File: src/rtl/rrns_pkg.sv
// +----------------------------------------------------------------------------+
// | rrns_pkg                                                                   |
// | Moduli, MRC inverses/weights, residue widths and FSM states for the       |
// | RRNS decoder/checker.                                                      |
// | Revision: 1.0                                                              |
// +----------------------------------------------------------------------------+
`default_nettype none

package rrns_pkg;

    localparam int unsigned C_M64 = 64;
    localparam int unsigned C_M63 = 63;
    localparam int unsigned C_M65 = 65;
    localparam int unsigned C_M67 = 67;
    localparam int unsigned C_M71 = 71;
    localparam int unsigned C_M73 = 73;
    localparam int unsigned C_M79 = 79;
    localparam int unsigned C_M83 = 83;
    localparam int unsigned C_M89 = 89;

    localparam int unsigned C_INV64_M63 = 1;
    localparam int unsigned C_INV64_M65 = 64;
    localparam int unsigned C_INV63_M65 = 32;

    localparam int unsigned C_WGT2 = 64;
    localparam int unsigned C_WGT3 = 4032;

    localparam int unsigned C_RW_LO = 6;
    localparam int unsigned C_RW_HI = 7;
    localparam int unsigned C_XW    = 18;
    localparam int unsigned C_DW    = 16;
    localparam int unsigned C_NRED  = 6;

    typedef enum logic [2:0] {
        IDLE  = 3'd0,
        MRC1  = 3'd1,
        MRC2  = 3'd2,
        RECON = 3'd3,
        CHECK = 3'd4,
        DONE  = 3'd5
    } state_e;

    // A 7-bit residue is always below 2*m for every 7-bit modulus used here.
    function automatic logic [6:0] reduce7(input logic [6:0] v, input int unsigned m);
        return (v >= 7'(m)) ? v - 7'(m) : v;
    endfunction

    // (a - b) mod m for a, b already reduced; never wraps negative.
    function automatic logic [6:0] sub_mod(input logic [6:0] a, input logic [6:0] b,
                                           input int unsigned m);
        return (a >= b) ? a - b : 7'(8'(a) + 8'(m) - 8'(b));
    endfunction

endpackage

`default_nettype wire

File: src/rtl/rrns_decoder_check_if.sv
// +----------------------------------------------------------------------------+
// | rrns_decoder_check_if                                                      |
// | Residue inputs, start strobe and result outputs of the RRNS decoder.       |
// | Revision: 1.0                                                              |
// +----------------------------------------------------------------------------+
`default_nettype none

interface rrns_decoder_check_if;
    import rrns_pkg::*;

    logic                 start;
    logic [C_RW_LO-1:0]   rem_64;
    logic [C_RW_LO-1:0]   rem_63;
    logic [C_RW_HI-1:0]   rem_65;
    logic [C_RW_HI-1:0]   rem_67;
    logic [C_RW_HI-1:0]   rem_71;
    logic [C_RW_HI-1:0]   rem_73;
    logic [C_RW_HI-1:0]   rem_79;
    logic [C_RW_HI-1:0]   rem_83;
    logic [C_RW_HI-1:0]   rem_89;
    logic [C_DW-1:0]      data_out;
    logic [C_NRED-1:0]    mismatch_mask;
    logic                 range_err;
    logic                 err;
    logic                 busy;
    logic                 done;

    modport master (
        output start, rem_64, rem_63, rem_65, rem_67, rem_71, rem_73, rem_79, rem_83, rem_89,
        input  data_out, mismatch_mask, range_err, err, busy, done
    );

    modport slave (
        input  start, rem_64, rem_63, rem_65, rem_67, rem_71, rem_73, rem_79, rem_83, rem_89,
        output data_out, mismatch_mask, range_err, err, busy, done
    );

endinterface

`default_nettype wire

File: src/rtl/rrns_mod_sel.sv
// +----------------------------------------------------------------------------+
// | rrns_mod_sel                                                               |
// | Combinational X mod m(4+k) for the six redundant moduli, selected by k.    |
// | Revision: 1.0                                                              |
// +----------------------------------------------------------------------------+
`default_nettype none

module rrns_mod_sel
    import rrns_pkg::*;
(
    input  logic [C_XW-1:0]    i_x,
    input  logic [2:0]         i_k,
    output logic [C_RW_HI-1:0] o_rem
);

    always_comb begin
        o_rem = '0;
        case (i_k)
            3'd0:    o_rem = 7'(i_x % 18'(C_M67));
            3'd1:    o_rem = 7'(i_x % 18'(C_M71));
            3'd2:    o_rem = 7'(i_x % 18'(C_M73));
            3'd3:    o_rem = 7'(i_x % 18'(C_M79));
            3'd4:    o_rem = 7'(i_x % 18'(C_M83));
            3'd5:    o_rem = 7'(i_x % 18'(C_M89));
            default: o_rem = '0;
        endcase
    end

endmodule

`default_nettype wire

File: src/rtl/rrns_decoder_check.sv
// +----------------------------------------------------------------------------+
// | rrns_decoder_check                                                         |
// | Sequential RRNS decoder: MRC over (64,63,65), then per-cycle check of the  |
// | six redundant residues. Optional range check: RRNS_DEC_RANGE_CHECK_EN.     |
// | Revision: 1.0                                                              |
// +----------------------------------------------------------------------------+
`default_nettype none

module rrns_decoder_check
    import rrns_pkg::*;
(
    input  logic                clk,
    input  logic                rst,
    rrns_decoder_check_if.slave bus
);

    state_e                      state_q, state_d;
    logic [2:0]                  k_q, k_d;
    logic [C_RW_LO-1:0]          r64_q, r64_d;
    logic [C_RW_LO-1:0]          r63_q, r63_d;
    logic [C_RW_HI-1:0]          r65_q, r65_d;
    logic [C_NRED-1:0][C_RW_HI-1:0] red_q, red_d;
    logic [C_RW_LO-1:0]          a2_q, a2_d;
    logic [C_RW_HI-1:0]          a3_q, a3_d;
    logic [C_XW-1:0]             x_q, x_d;
    logic [C_NRED-1:0]           mask_q, mask_d;
    logic [C_DW-1:0]             data_q, data_d;
    logic                        rerr_q, rerr_d;
    logic                        err_q, err_d;

    logic [C_RW_LO-1:0]          w_a1_m63;
    logic [C_RW_LO-1:0]          w_a2;
    logic [C_RW_HI-1:0]          w_t1, w_t2, w_t3, w_a3;
    logic [C_XW-1:0]             w_x;
    logic [C_RW_HI-1:0]          w_rem;
    logic [C_NRED-1:0]           w_mask_upd;
    logic                        w_range;

    rrns_mod_sel u_mod_sel (
        .i_x   (x_q),
        .i_k   (k_q),
        .o_rem (w_rem)
    );

    // Mixed-radix digits; a1 is r64 itself.
    always_comb begin
        w_a1_m63 = (r64_q == 6'(C_M63)) ? '0 : r64_q;
        w_a2     = 6'((13'(sub_mod({1'b0, r63_q}, {1'b0, w_a1_m63}, C_M63))
                       * 13'(C_INV64_M63)) % 13'(C_M63));
        w_t1     = sub_mod(r65_q, {1'b0, r64_q}, C_M65);
        w_t2     = 7'((13'(w_t1) * 13'(C_INV64_M65)) % 13'(C_M65));
        w_t3     = sub_mod(w_t2, {1'b0, a2_q}, C_M65);
        w_a3     = 7'((13'(w_t3) * 13'(C_INV63_M65)) % 13'(C_M65));
        w_x      = 18'(r64_q) + 18'(a2_q) * 18'(C_WGT2) + 18'(a3_q) * 18'(C_WGT3);
    end

    always_comb begin
        w_mask_upd      = mask_q;
        w_mask_upd[k_q] = (w_rem != red_q[k_q]);
    end

`ifdef RRNS_DEC_RANGE_CHECK_EN
    assign w_range = (x_q > 18'd65535);
`else
    assign w_range = 1'b0;
`endif

    always_ff @(posedge clk) begin
        if (rst) begin
            state_q <= IDLE;
        end else begin
            state_q <= state_d;
        end
    end

    always_comb begin
        state_d = state_q;
        case (state_q)
            IDLE:    if (bus.start) state_d = MRC1;
            MRC1:    state_d = MRC2;
            MRC2:    state_d = RECON;
            RECON:   state_d = CHECK;
            CHECK:   if (k_q == 3'(C_NRED - 1)) state_d = DONE;
            DONE:    state_d = IDLE;
            default: state_d = IDLE;
        endcase
    end

    always_comb begin
        k_d    = k_q;
        r64_d  = r64_q;
        r63_d  = r63_q;
        r65_d  = r65_q;
        red_d  = red_q;
        a2_d   = a2_q;
        a3_d   = a3_q;
        x_d    = x_q;
        mask_d = mask_q;
        data_d = data_q;
        rerr_d = rerr_q;
        err_d  = err_q;
        case (state_q)
            IDLE: begin
                if (bus.start) begin
                    r64_d    = bus.rem_64;
                    r63_d    = (bus.rem_63 == 6'(C_M63)) ? '0 : bus.rem_63;
                    r65_d    = reduce7(bus.rem_65, C_M65);
                    red_d[0] = reduce7(bus.rem_67, C_M67);
                    red_d[1] = reduce7(bus.rem_71, C_M71);
                    red_d[2] = reduce7(bus.rem_73, C_M73);
                    red_d[3] = reduce7(bus.rem_79, C_M79);
                    red_d[4] = reduce7(bus.rem_83, C_M83);
                    red_d[5] = reduce7(bus.rem_89, C_M89);
                    mask_d   = '0;
                    k_d      = '0;
                end
            end
            MRC1:  a2_d = w_a2;
            MRC2:  a3_d = w_a3;
            RECON: begin
                x_d = w_x;
                k_d = '0;
            end
            CHECK: begin
                mask_d = w_mask_upd;
                k_d    = k_q + 3'd1;
                // Results are registered on the last check so they coincide with done.
                if (k_q == 3'(C_NRED - 1)) begin
                    data_d = x_q[C_DW-1:0];
                    rerr_d = w_range;
                    err_d  = (|w_mask_upd) | w_range;
                end
            end
            default: ;
        endcase
    end

    always_ff @(posedge clk) begin
        if (rst) begin
            k_q    <= '0;
            r64_q  <= '0;
            r63_q  <= '0;
            r65_q  <= '0;
            red_q  <= '0;
            a2_q   <= '0;
            a3_q   <= '0;
            x_q    <= '0;
            mask_q <= '0;
            data_q <= '0;
            rerr_q <= 1'b0;
            err_q  <= 1'b0;
        end else begin
            k_q    <= k_d;
            r64_q  <= r64_d;
            r63_q  <= r63_d;
            r65_q  <= r65_d;
            red_q  <= red_d;
            a2_q   <= a2_d;
            a3_q   <= a3_d;
            x_q    <= x_d;
            mask_q <= mask_d;
            data_q <= data_d;
            rerr_q <= rerr_d;
            err_q  <= err_d;
        end
    end

    always_comb begin
        bus.busy = (state_q != IDLE);
        bus.done = (state_q == DONE);
    end

    assign bus.data_out      = data_q;
    assign bus.mismatch_mask = mask_q;
    assign bus.range_err     = rerr_q;
    assign bus.err           = err_q;

endmodule

`default_nettype wire

File: src/flat_wrapper.sv
// flat-port wrapper written by rule: the top's interface ports become plain ports
module rrns_decoder_check_flat import rrns_pkg::*;
  (clk, rst, bus_start, bus_rem_64, bus_rem_63, bus_rem_65, bus_rem_67, bus_rem_71, bus_rem_73, bus_rem_79, bus_rem_83, bus_rem_89, bus_data_out, bus_mismatch_mask, bus_range_err, bus_err, bus_busy, bus_done);
  rrns_decoder_check_if bus_i ();
  input  logic clk;
  input  logic rst;
  input wire logic [$bits(bus_i.start)-1:0] bus_start;
  input wire logic [$bits(bus_i.rem_64)-1:0] bus_rem_64;
  input wire logic [$bits(bus_i.rem_63)-1:0] bus_rem_63;
  input wire logic [$bits(bus_i.rem_65)-1:0] bus_rem_65;
  input wire logic [$bits(bus_i.rem_67)-1:0] bus_rem_67;
  input wire logic [$bits(bus_i.rem_71)-1:0] bus_rem_71;
  input wire logic [$bits(bus_i.rem_73)-1:0] bus_rem_73;
  input wire logic [$bits(bus_i.rem_79)-1:0] bus_rem_79;
  input wire logic [$bits(bus_i.rem_83)-1:0] bus_rem_83;
  input wire logic [$bits(bus_i.rem_89)-1:0] bus_rem_89;
  output wire logic [$bits(bus_i.data_out)-1:0] bus_data_out;
  output wire logic [$bits(bus_i.mismatch_mask)-1:0] bus_mismatch_mask;
  output wire logic [$bits(bus_i.range_err)-1:0] bus_range_err;
  output wire logic [$bits(bus_i.err)-1:0] bus_err;
  output wire logic [$bits(bus_i.busy)-1:0] bus_busy;
  output wire logic [$bits(bus_i.done)-1:0] bus_done;
  assign bus_i.start = bus_start;
  assign bus_i.rem_64 = bus_rem_64;
  assign bus_i.rem_63 = bus_rem_63;
  assign bus_i.rem_65 = bus_rem_65;
  assign bus_i.rem_67 = bus_rem_67;
  assign bus_i.rem_71 = bus_rem_71;
  assign bus_i.rem_73 = bus_rem_73;
  assign bus_i.rem_79 = bus_rem_79;
  assign bus_i.rem_83 = bus_rem_83;
  assign bus_i.rem_89 = bus_rem_89;
  assign bus_data_out = bus_i.data_out;
  assign bus_mismatch_mask = bus_i.mismatch_mask;
  assign bus_range_err = bus_i.range_err;
  assign bus_err = bus_i.err;
  assign bus_busy = bus_i.busy;
  assign bus_done = bus_i.done;
  rrns_decoder_check u_core (.clk(clk), .rst(rst), .bus(bus_i));
endmodule
File: config.mk
export PLATFORM = asap7
export DESIGN_NAME = rrns_decoder_check_flat
export DESIGN_NICKNAME = d
export VERILOG_FILES = /design/src/rtl/rrns_pkg.sv /design/src/rtl/rrns_decoder_check_if.sv /design/src/rtl/rrns_mod_sel.sv /design/src/rtl/rrns_decoder_check.sv /design/src/flat_wrapper.sv
export SDC_FILE = /design/constraint.sdc
export NUM_CORES = 1
export LEC_CHECK = 0
export CAP_MARGIN = 20
export CORE_MARGIN = 0.5
export CORE_UTILIZATION = 40
export CORNER = BC
export CTS_CLUSTER_SIZE = 28
export DETAILED_ROUTE_END_ITERATION = 7
export DONT_BUFFER_PORTS = 1
export SYNTH_ARGS = -nofsm -noshare
export SYNTH_HDL_FRONTEND = slang
export SYNTH_SLANG_ARGS = --single-unit
File: constraint.sdc
# times in ps, capacitances in fF
create_clock -name clk -period 4720 [get_ports clk]
set_input_delay 236 -clock clk [delete_from_list [all_inputs] [get_ports clk]]
set_output_delay 236 -clock clk [all_outputs]
set_load 2 [all_outputs]
==> flow_summary.yaml, run 1 <==
sta:
  max_slew.worst_pin.slew_ps: 232
  timing.slew.headroom_pct: 27.5
  fmax_mhz: 429
  finClkSkew_ps: 12.7
  slew_viols_final: 0
  time_the_worst_path_needs_with_i_o_delays_and_setup_ps: 2329
  final_hold_viol_count: 0
  final_report_setup_violation_count: 0
  final_min_period_over_clock_period_pct: 49.3
  timing.setup.tns_ps: 0
  grt_setup_unrepaired: "no"
yosys:
  synth_seq_cells: 121
  main_combinational_cell_family_by_area_after_synthesis: "compound AO/OA/AOI/OAI gates"
  ys_flop_type: "DFFHQNx1"
  synth_cells: 1901
  synth_area_leader_cell: "DFFHQNx1"
  netlist_area_pre_place_um2: 224
  yosys.area_share.adder_pct: 6.34
  yosys-top-cells-area: "DFFHQNx1 16%, XNOR2x2 9.5%, OA211x2 5.6%"
  synth.lib_cells_used.distinct: 56
  avgSynthCellArea_um2: 0.118
  synth-compound-area-share_pct: 30.4
  yosysWarnings: 1
  post_synth_xor_area_fraction_pct: 12.3
  netlist.area_leader.share_pct: 15.7
  synth-seq-area-share_pct: 15.7
  postSynth.asyncResetShare_pct: 0
  synthesis.nets: 2018
  synth_simple_gate_area_share_pct: 27.8
setup_path:
  worstPathArrival_ps: 2389
  endpoint_class_of_the_critical_path: "flip-flop"
  start_kind: "flip-flop"
  maximum_fanout_along_the_worst_path: 25
  crit_type: "flip-flop to flip-flop"
  worstReg2RegEnd: "u_core.bus.mismatch_mask[5]"
  critical-path-slowest-cell: "INVx1"
  req_time_crit_path_ps: 4781
  number_of_buffers_and_inverters_on_the_critical_path: 10
  critPathTopFamily: "compound AO/OA/AOI/OAI gates"
  reg2regPathDepth: 81
  r2r_setup_slack_ps: 2391
  timing.rr.start: "u_core.k_q[2]"
  worst_path_largest_cell_delay_ps: 79
placement:
  hpwlAfterDp_mm: 3.96
  buffer_ports.inserted: 0
  gp_routability_congestion: 0.587
final_layout:
  syn2layout_area_growth_pct: 2.63
  antennaDiodeCount: 0
  finalNetCount: 1944
  nFillCells: 2768
  final_core_utilization_pct: 41.6
  final_layout_size_suffix_gt1_share_pct: 36.8
routing:
  m3WireLength_mm: 2.64
  detail_route.vias_per_cell: 8.48
  highest-signal-layer: "M5"
  detail_route.wirelength.m2_mm: 2.04
  drt-total-wl_mm: 5.19
  via_count: 17100
  dr.first_iter.drc_count: 400
  drtAntennaViolNets: 0
  m4_length_um: 450
  routedWlPerCell_um: 2.57
  drc: 0
  drtPass1Iterations: 4
grt:
  grtUsageTotal_pct: 10.2
  grt_start_max_net_pins: 93
  grt_remaining_overflow: 0
  wire_length_of_the_first_global_routing_pass_mm: 8.04
  vias_in_the_first_global_route: 15300
floorplan:
  chipHeight_um: 24.7
  die_area_um2: 609
  initial_core_util_pct: 40.5
  core_area_um2: 554
  fp.dieW_um: 24.7
  top_level_ports: 90
  num_rows: 87
cts:
  worst_skew_pair.late_latency_ps: 67
  cts-resized-gates: 0
  numClockSinks: 121
  cts_hold_buf: 0
  tritoncts.num_buffers: 17
  clock_tree_from_tritoncts: "built"
  clk_pin_slew_worst_paths_ps: 10
  post-cts-setup-buffers: 0
  clock_tree.htree_level_count: 4
  clockBufferDepth: 2
  cts.root.buffer_cell: "BUFx8"
run:
  max-cap-violations: 0
worst_hold_path:
  hold_path.startpoint: "u_core.red_q[10]"
  min_delay_path_depth: 1
  hold_end: "u_core.red_q[10]"
  hold_path_class: "flip-flop to flip-flop"
status:
  outcome: "finished clean"
[metrics by stage]
stage | setup WS (ps) | instances | instance area [um^2] | hold WS, ps
after floorplan | 2649 | 1901 | 224 | 38.3
after global placement | 2441 | 1980 | 222 | 39.7
after detailed placement | 2408 | 1982 | 222 | 40.2
after CTS | 2414 | 2014 | 230 | 40.8
after global routing | 2313 | 2014 | 230 | 43.0
final | 2391 | 2014 | 230 | 41.1
[logic make-up (layout without fill, tap and decap cells)]
| logic type | count (synthesis) | count (layout) |
|---|---|---|
| other | 1 | 1 |
| AO/OA/AOI/OAI | 566 | 566 |
| buffers and inverters | 288 | 227 |
| adder cells (fa/ha/maj) | 79 | 79 |
| AND/OR/NAND/NOR | 674 | 674 |
| flip-flops | 121 | 121 |
| XOR/XNOR | 172 | 172 |
[registers in the layout (all words and copies together) (netlist names), 6 cells and up]
name,cells
u_core.r63_q,6
u_core.x_q,18
u_core.r65_q,7
u_core.red_q,42
u_core.r64_q,6
u_core.bus.mismatch_mask,6
u_core.a2_q,6
u_core.a3_q,7
u_core.bus.data_out,16
[routing by layer]
metal | global-route usage (%) | vias to the layer above
M7 | 0 | -
M6 | 0 | 0
M5 | 1.34 | 0
M4 | 2.73 | 84
M3 | 21.4 | 954
M2 | 23.7 | 9571
M1 | - | 6476
[placed cells by master (no fill, tap or decap), types with 10 or more instances in the layout]
master,count
AND2x2,108
NAND3x1,10
AOI221x1,10
AND3x1,92
XOR2x2,35
OA31x2,12
FAx1,53
OR3x1,105
AO21x1,133
AO211x2,13
AOI21x1,37
OR4x1,37
AO32x1,15
AOI211x1,19
OA211x2,108
AND4x1,27
OA21x2,99
BUFx3,10
AO221x1,17
NAND2x1,134
OR2x2,52
OAI21x1,42
MAJx2,26
NOR3x1,15
AO22x1,14
BUFx16f,16
XNOR2x2,133
INVx1,178
DFFHQNx1,121
NOR2x1,70
[cell usage after synthesis, types with 37 or more instances]
cell,instances
INVx1,179
NAND2x1,135
AO21x1,133
XNOR2x2,133
DFFHQNx1,121
AND2x2,108
OA211x2,108
OR3x1,105
OA21x2,99
AND3x1,92
BUFx2,91
NOR2x1,70
FAx1,53
OR2x2,52
OAI21x1,42
AOI21x1,37
OR4x1,37
[worst reg2reg max path: cells and delay by family (launching register included)]
family | cells | stage delay (ps)
DFF | 1 | 35
and+or+nand+nor | 23 | 655
adders and majority gates | 10 | 268
AOI/OAI and AO/OA | 31 | 864
buffers and inverters | 10 | 292
xor gates and xnor gates | 7 | 214
[worst max path at each step]
stage | cells past startpoint | endpoint | start | slack [ps]
global placement | 81 | u_core.bus.mismatch_mask[5] | u_core.k_q[2] | 2441
detailed placement | 81 | u_core.bus.mismatch_mask[5] | u_core.k_q[2] | 2408
finish | 81 | u_core.bus.mismatch_mask[5] | u_core.k_q[2] | 2391
floorplan | 90 | u_core.bus.mismatch_mask[5] | u_core.k_q[0] | 2649
CTS | 81 | u_core.bus.mismatch_mask[5] | u_core.k_q[2] | 2414
global route | 81 | u_core.bus.mismatch_mask[5] | u_core.k_q[2] | 2313
[final cells by class]
| class | count | area [um^2] | share of cell area, % |
|---|---|---|---|
| Clock buffer | 19 | 5.86 | 2.54 |
| Clock inverter | 13 | 2.17 | 0.943 |
| Inverter | 183 | 8.16 | 3.54 |
| Multi-Input combinational cell | 1491 | 173 | 74.9 |
| Sequential cell | 121 | 35.3 | 15.3 |
| Tap cell | 174 | 5.07 | 2.20 |
| Tie cell | 1 | 0.0437 | 0.0190 |
| Timing Repair Buffer | 12 | 1.17 | 0.506 |
Power of run 1 is left out: the tool's default activity adds up to more than one toggle a clock period on the data nets, which glitch-free logic cannot reach.
==> inputs of run 2 (changes only) <==
- ABC_AREA: default -> 1
- clock period: 4720 -> 2170 ps (I/O delays scaled with it)
==> run 2 against run 1 <==
Effect of this change:
- via count increased by 0.27%
- count of clock-buffer cells in the layout increased by 1
- worst hold slack got worse by 4.8 ps
- non-clock buffer count increased by 19
- synthesized cell count increased by 15%
- sequential share of layout area decreased by 1.2 points
- register-to-register slack got worse by 2300 ps
- design area increased by 8.7%
- critical path depth increased by 9
- first-iteration DRC count decreased by 28%
==> flow_summary.yaml, run 2 <==
status:
  outcome: "finished clean"
setup_path:
  endpoint_class_of_the_critical_path: "flip-flop"
  most_common_cell_type_on_the_critical_path: "AOI21x1"
  maximum_fanout_along_the_worst_path: 14
  critPathTopFamily: "compound AO/OA/AOI/OAI gates"
  number_of_buffers_and_inverters_on_the_critical_path: 9
  start_kind: "flip-flop"
  worst_setup_path_startpoint: "u_core.k_q[1]"
  req_time_crit_path_ps: 2217
  worstPathArrival_ps: 2100
  crit_type: "flip-flop to flip-flop"
  worst_path_largest_cell_delay_ps: 73
  critical-path-slowest-cell: "FAx1"
  timing.rr.start: "u_core.k_q[1]"
yosys:
  avgSynthCellArea_um2: 0.110
  post-synth-top-count-cell: "INVx1"
  synth-seq-area-share_pct: 14.7
  yosysWarnings: 1
  ys_flop_type: "DFFHQNx1"
  synth.lib_cells_used.distinct: 48
  netlist_area_pre_place_um2: 240
  netlist.area_leader.share_pct: 14.7
  synth_area_leader_cell: "DFFHQNx1"
  synthesis.nets: 2311
  ys_top_cells_by_count: "360 x INVx1, 303 x NAND2x1, 221 x NOR2x1"
  postSynth.asyncResetShare_pct: 0
  yosys-top-cells-area: "DFFHQNx1 15%, NAND2x1 11%, AOI21x1 9.4%"
  synth_cells: 2194
  synth_seq_cells: 121
routing:
  detail_route.vias_per_cell: 7.23
  m4_length_um: 369
  drc: 0
  m3WireLength_mm: 2.53
  drt-total-wl_mm: 4.98
  routedWlPerCell_um: 2.10
  drtAntennaViolNets: 0
  via_count: 17100
  dr.first_iter.drc_count: 287
  drtPass1Iterations: 4
  highest-signal-layer: "M5"
  detail_route.wirelength.m2_mm: 2.02
cts:
  clk_pin_slew_worst_paths_ps: 11
  clockBufferDepth: 2
  tritoncts.num_buffers: 17
  worst_skew_pair.late_latency_ps: 70
  clock_tree.htree_level_count: 4
  clock_tree_from_tritoncts: "built"
  cts.root.buffer_cell: "BUFx8"
  numClockSinks: 121
sta:
  grt_setup_unrepaired: "no"
  final_report_setup_violation_count: 0
  time_the_worst_path_needs_with_i_o_delays_and_setup_ps: 2053
  fmax_mhz: 487
  final_hold_viol_count: 0
  max_slew.worst_pin.slew_ps: 244
  final_min_period_over_clock_period_pct: 94.6
  finClkSkew_ps: 16.6
  timing.slew.headroom_pct: 23.7
  slew_viols_final: 0
  timing.setup.tns_ps: 0
final_layout:
  finalInstanceArea_um2: 250
  most_flops_register: "u_core.red_q"
  antennaDiodeCount: 0
  largest_register_ffs: 42
  most-common-layout-cells: "358 x INVx1, 303 x NAND2x1, 221 x NOR2x1"
  finalNetCount: 2292
  final_layout_size_suffix_gt1_share_pct: 22.2
  syn2layout_area_growth_pct: 4.20
  most_common_cell_after_layout_fill_and_taps_aside: "INVx1"
run:
  max-cap-violations: 0
floorplan:
  die_area_um2: 651
  chipHeight_um: 25.5
  core_area_um2: 594
  top_level_ports: 90
  fp.dieW_um: 25.5
  num_rows: 90
  initial_core_util_pct: 40.4
grt:
  grt_start_max_net_pins: 86
  vias_in_the_first_global_route: 16200
  wire_length_of_the_first_global_routing_pass_mm: 8.02
  grt_remaining_overflow: 0
  grtUsageTotal_pct: 9.48
placement:
  dpl_cell_area_um2: 240
  buffer_ports.inserted: 0
  hpwlAfterDp_mm: 3.94
  gp_routability_congestion: 0.598
worst_hold_path:
  hold_path.startpoint: "u_core.x_q[11]"
  hold_path_class: "flip-flop to flip-flop"
==> run 2: logic make-up after synthesis <==
kind of cell	synth area share, %
flops	14.7
fa+ha+maj	4.94
xor+xnor	8.95
buf+inv	9.73
compound gates	30.3
other cells	0.0182
simple gates	31.4
==> run 2: final cells by class <==
class	instances	area, um^2
fill	2975	344
multi-input combinational	1631	182
sequential	121	35.3
inverter	372	16.6
clock buffer	20	6.30
tap	180	5.25
timing repair buffer	31	3.06
clock inverter	12	2.25
tie	1	0.0437
==> run 2: what timing repair did <==
action                     in CTS  in global routing
setup endpoints to repair       0                  7
resized for setup               0                  1
hold buffers                    0                  0
setup buffers                   0                 18
==> run 2: final timing paths <==
check | end | cells past startpoint | slack [ps]
setup / recovery | u_core.bus.mismatch_mask[1] | 90 | 117
hold reg to reg | u_core.x_q[11] | 1 | 36
setup reg to reg | u_core.bus.mismatch_mask[1] | 90 | 117
hold / removal | u_core.x_q[11] | 1 | 36
==> run 2: worst register-to-register path, delay by kind of cell, from the launching register on <==
kind | cells | stage delay [ps]
AND/OR/NAND/NOR | 34 | 668
XOR/XNOR | 6 | 227
buffers and inverters | 9 | 147
adder cells (fa/ha/maj) | 8 | 258
AO/OA/AOI/OAI | 33 | 665
flip-flops | 1 | 66
==> run 2: layer usage <==
layer  up-vias  track usage (%)
M5           0             1.51
M6           0                0
M1        6908                -
M4          75             2.22
M3         666             19.7
M7           -                0
M2        9482             22.3
==> run 2: metrics by stage <==
| stage | setup slack [ps] | hold slack, ps | utilization [%] | cells |
|---|---|---|---|---|
| after floorplan | 318 | 35.1 | - | 2194 |
| after global placement | 62.7 | 35.9 | 40.3 | 2316 |
| after detailed placement | 43.8 | 36.4 | 40.4 | 2317 |
| after CTS | 38.5 | 36.6 | 41.8 | 2349 |
| after global routing | 25.1 | 34.7 | 42.1 | 2368 |
| final | 117 | 36.3 | 42.1 | 2368 |
Power of run 2 is left out for the same reason.
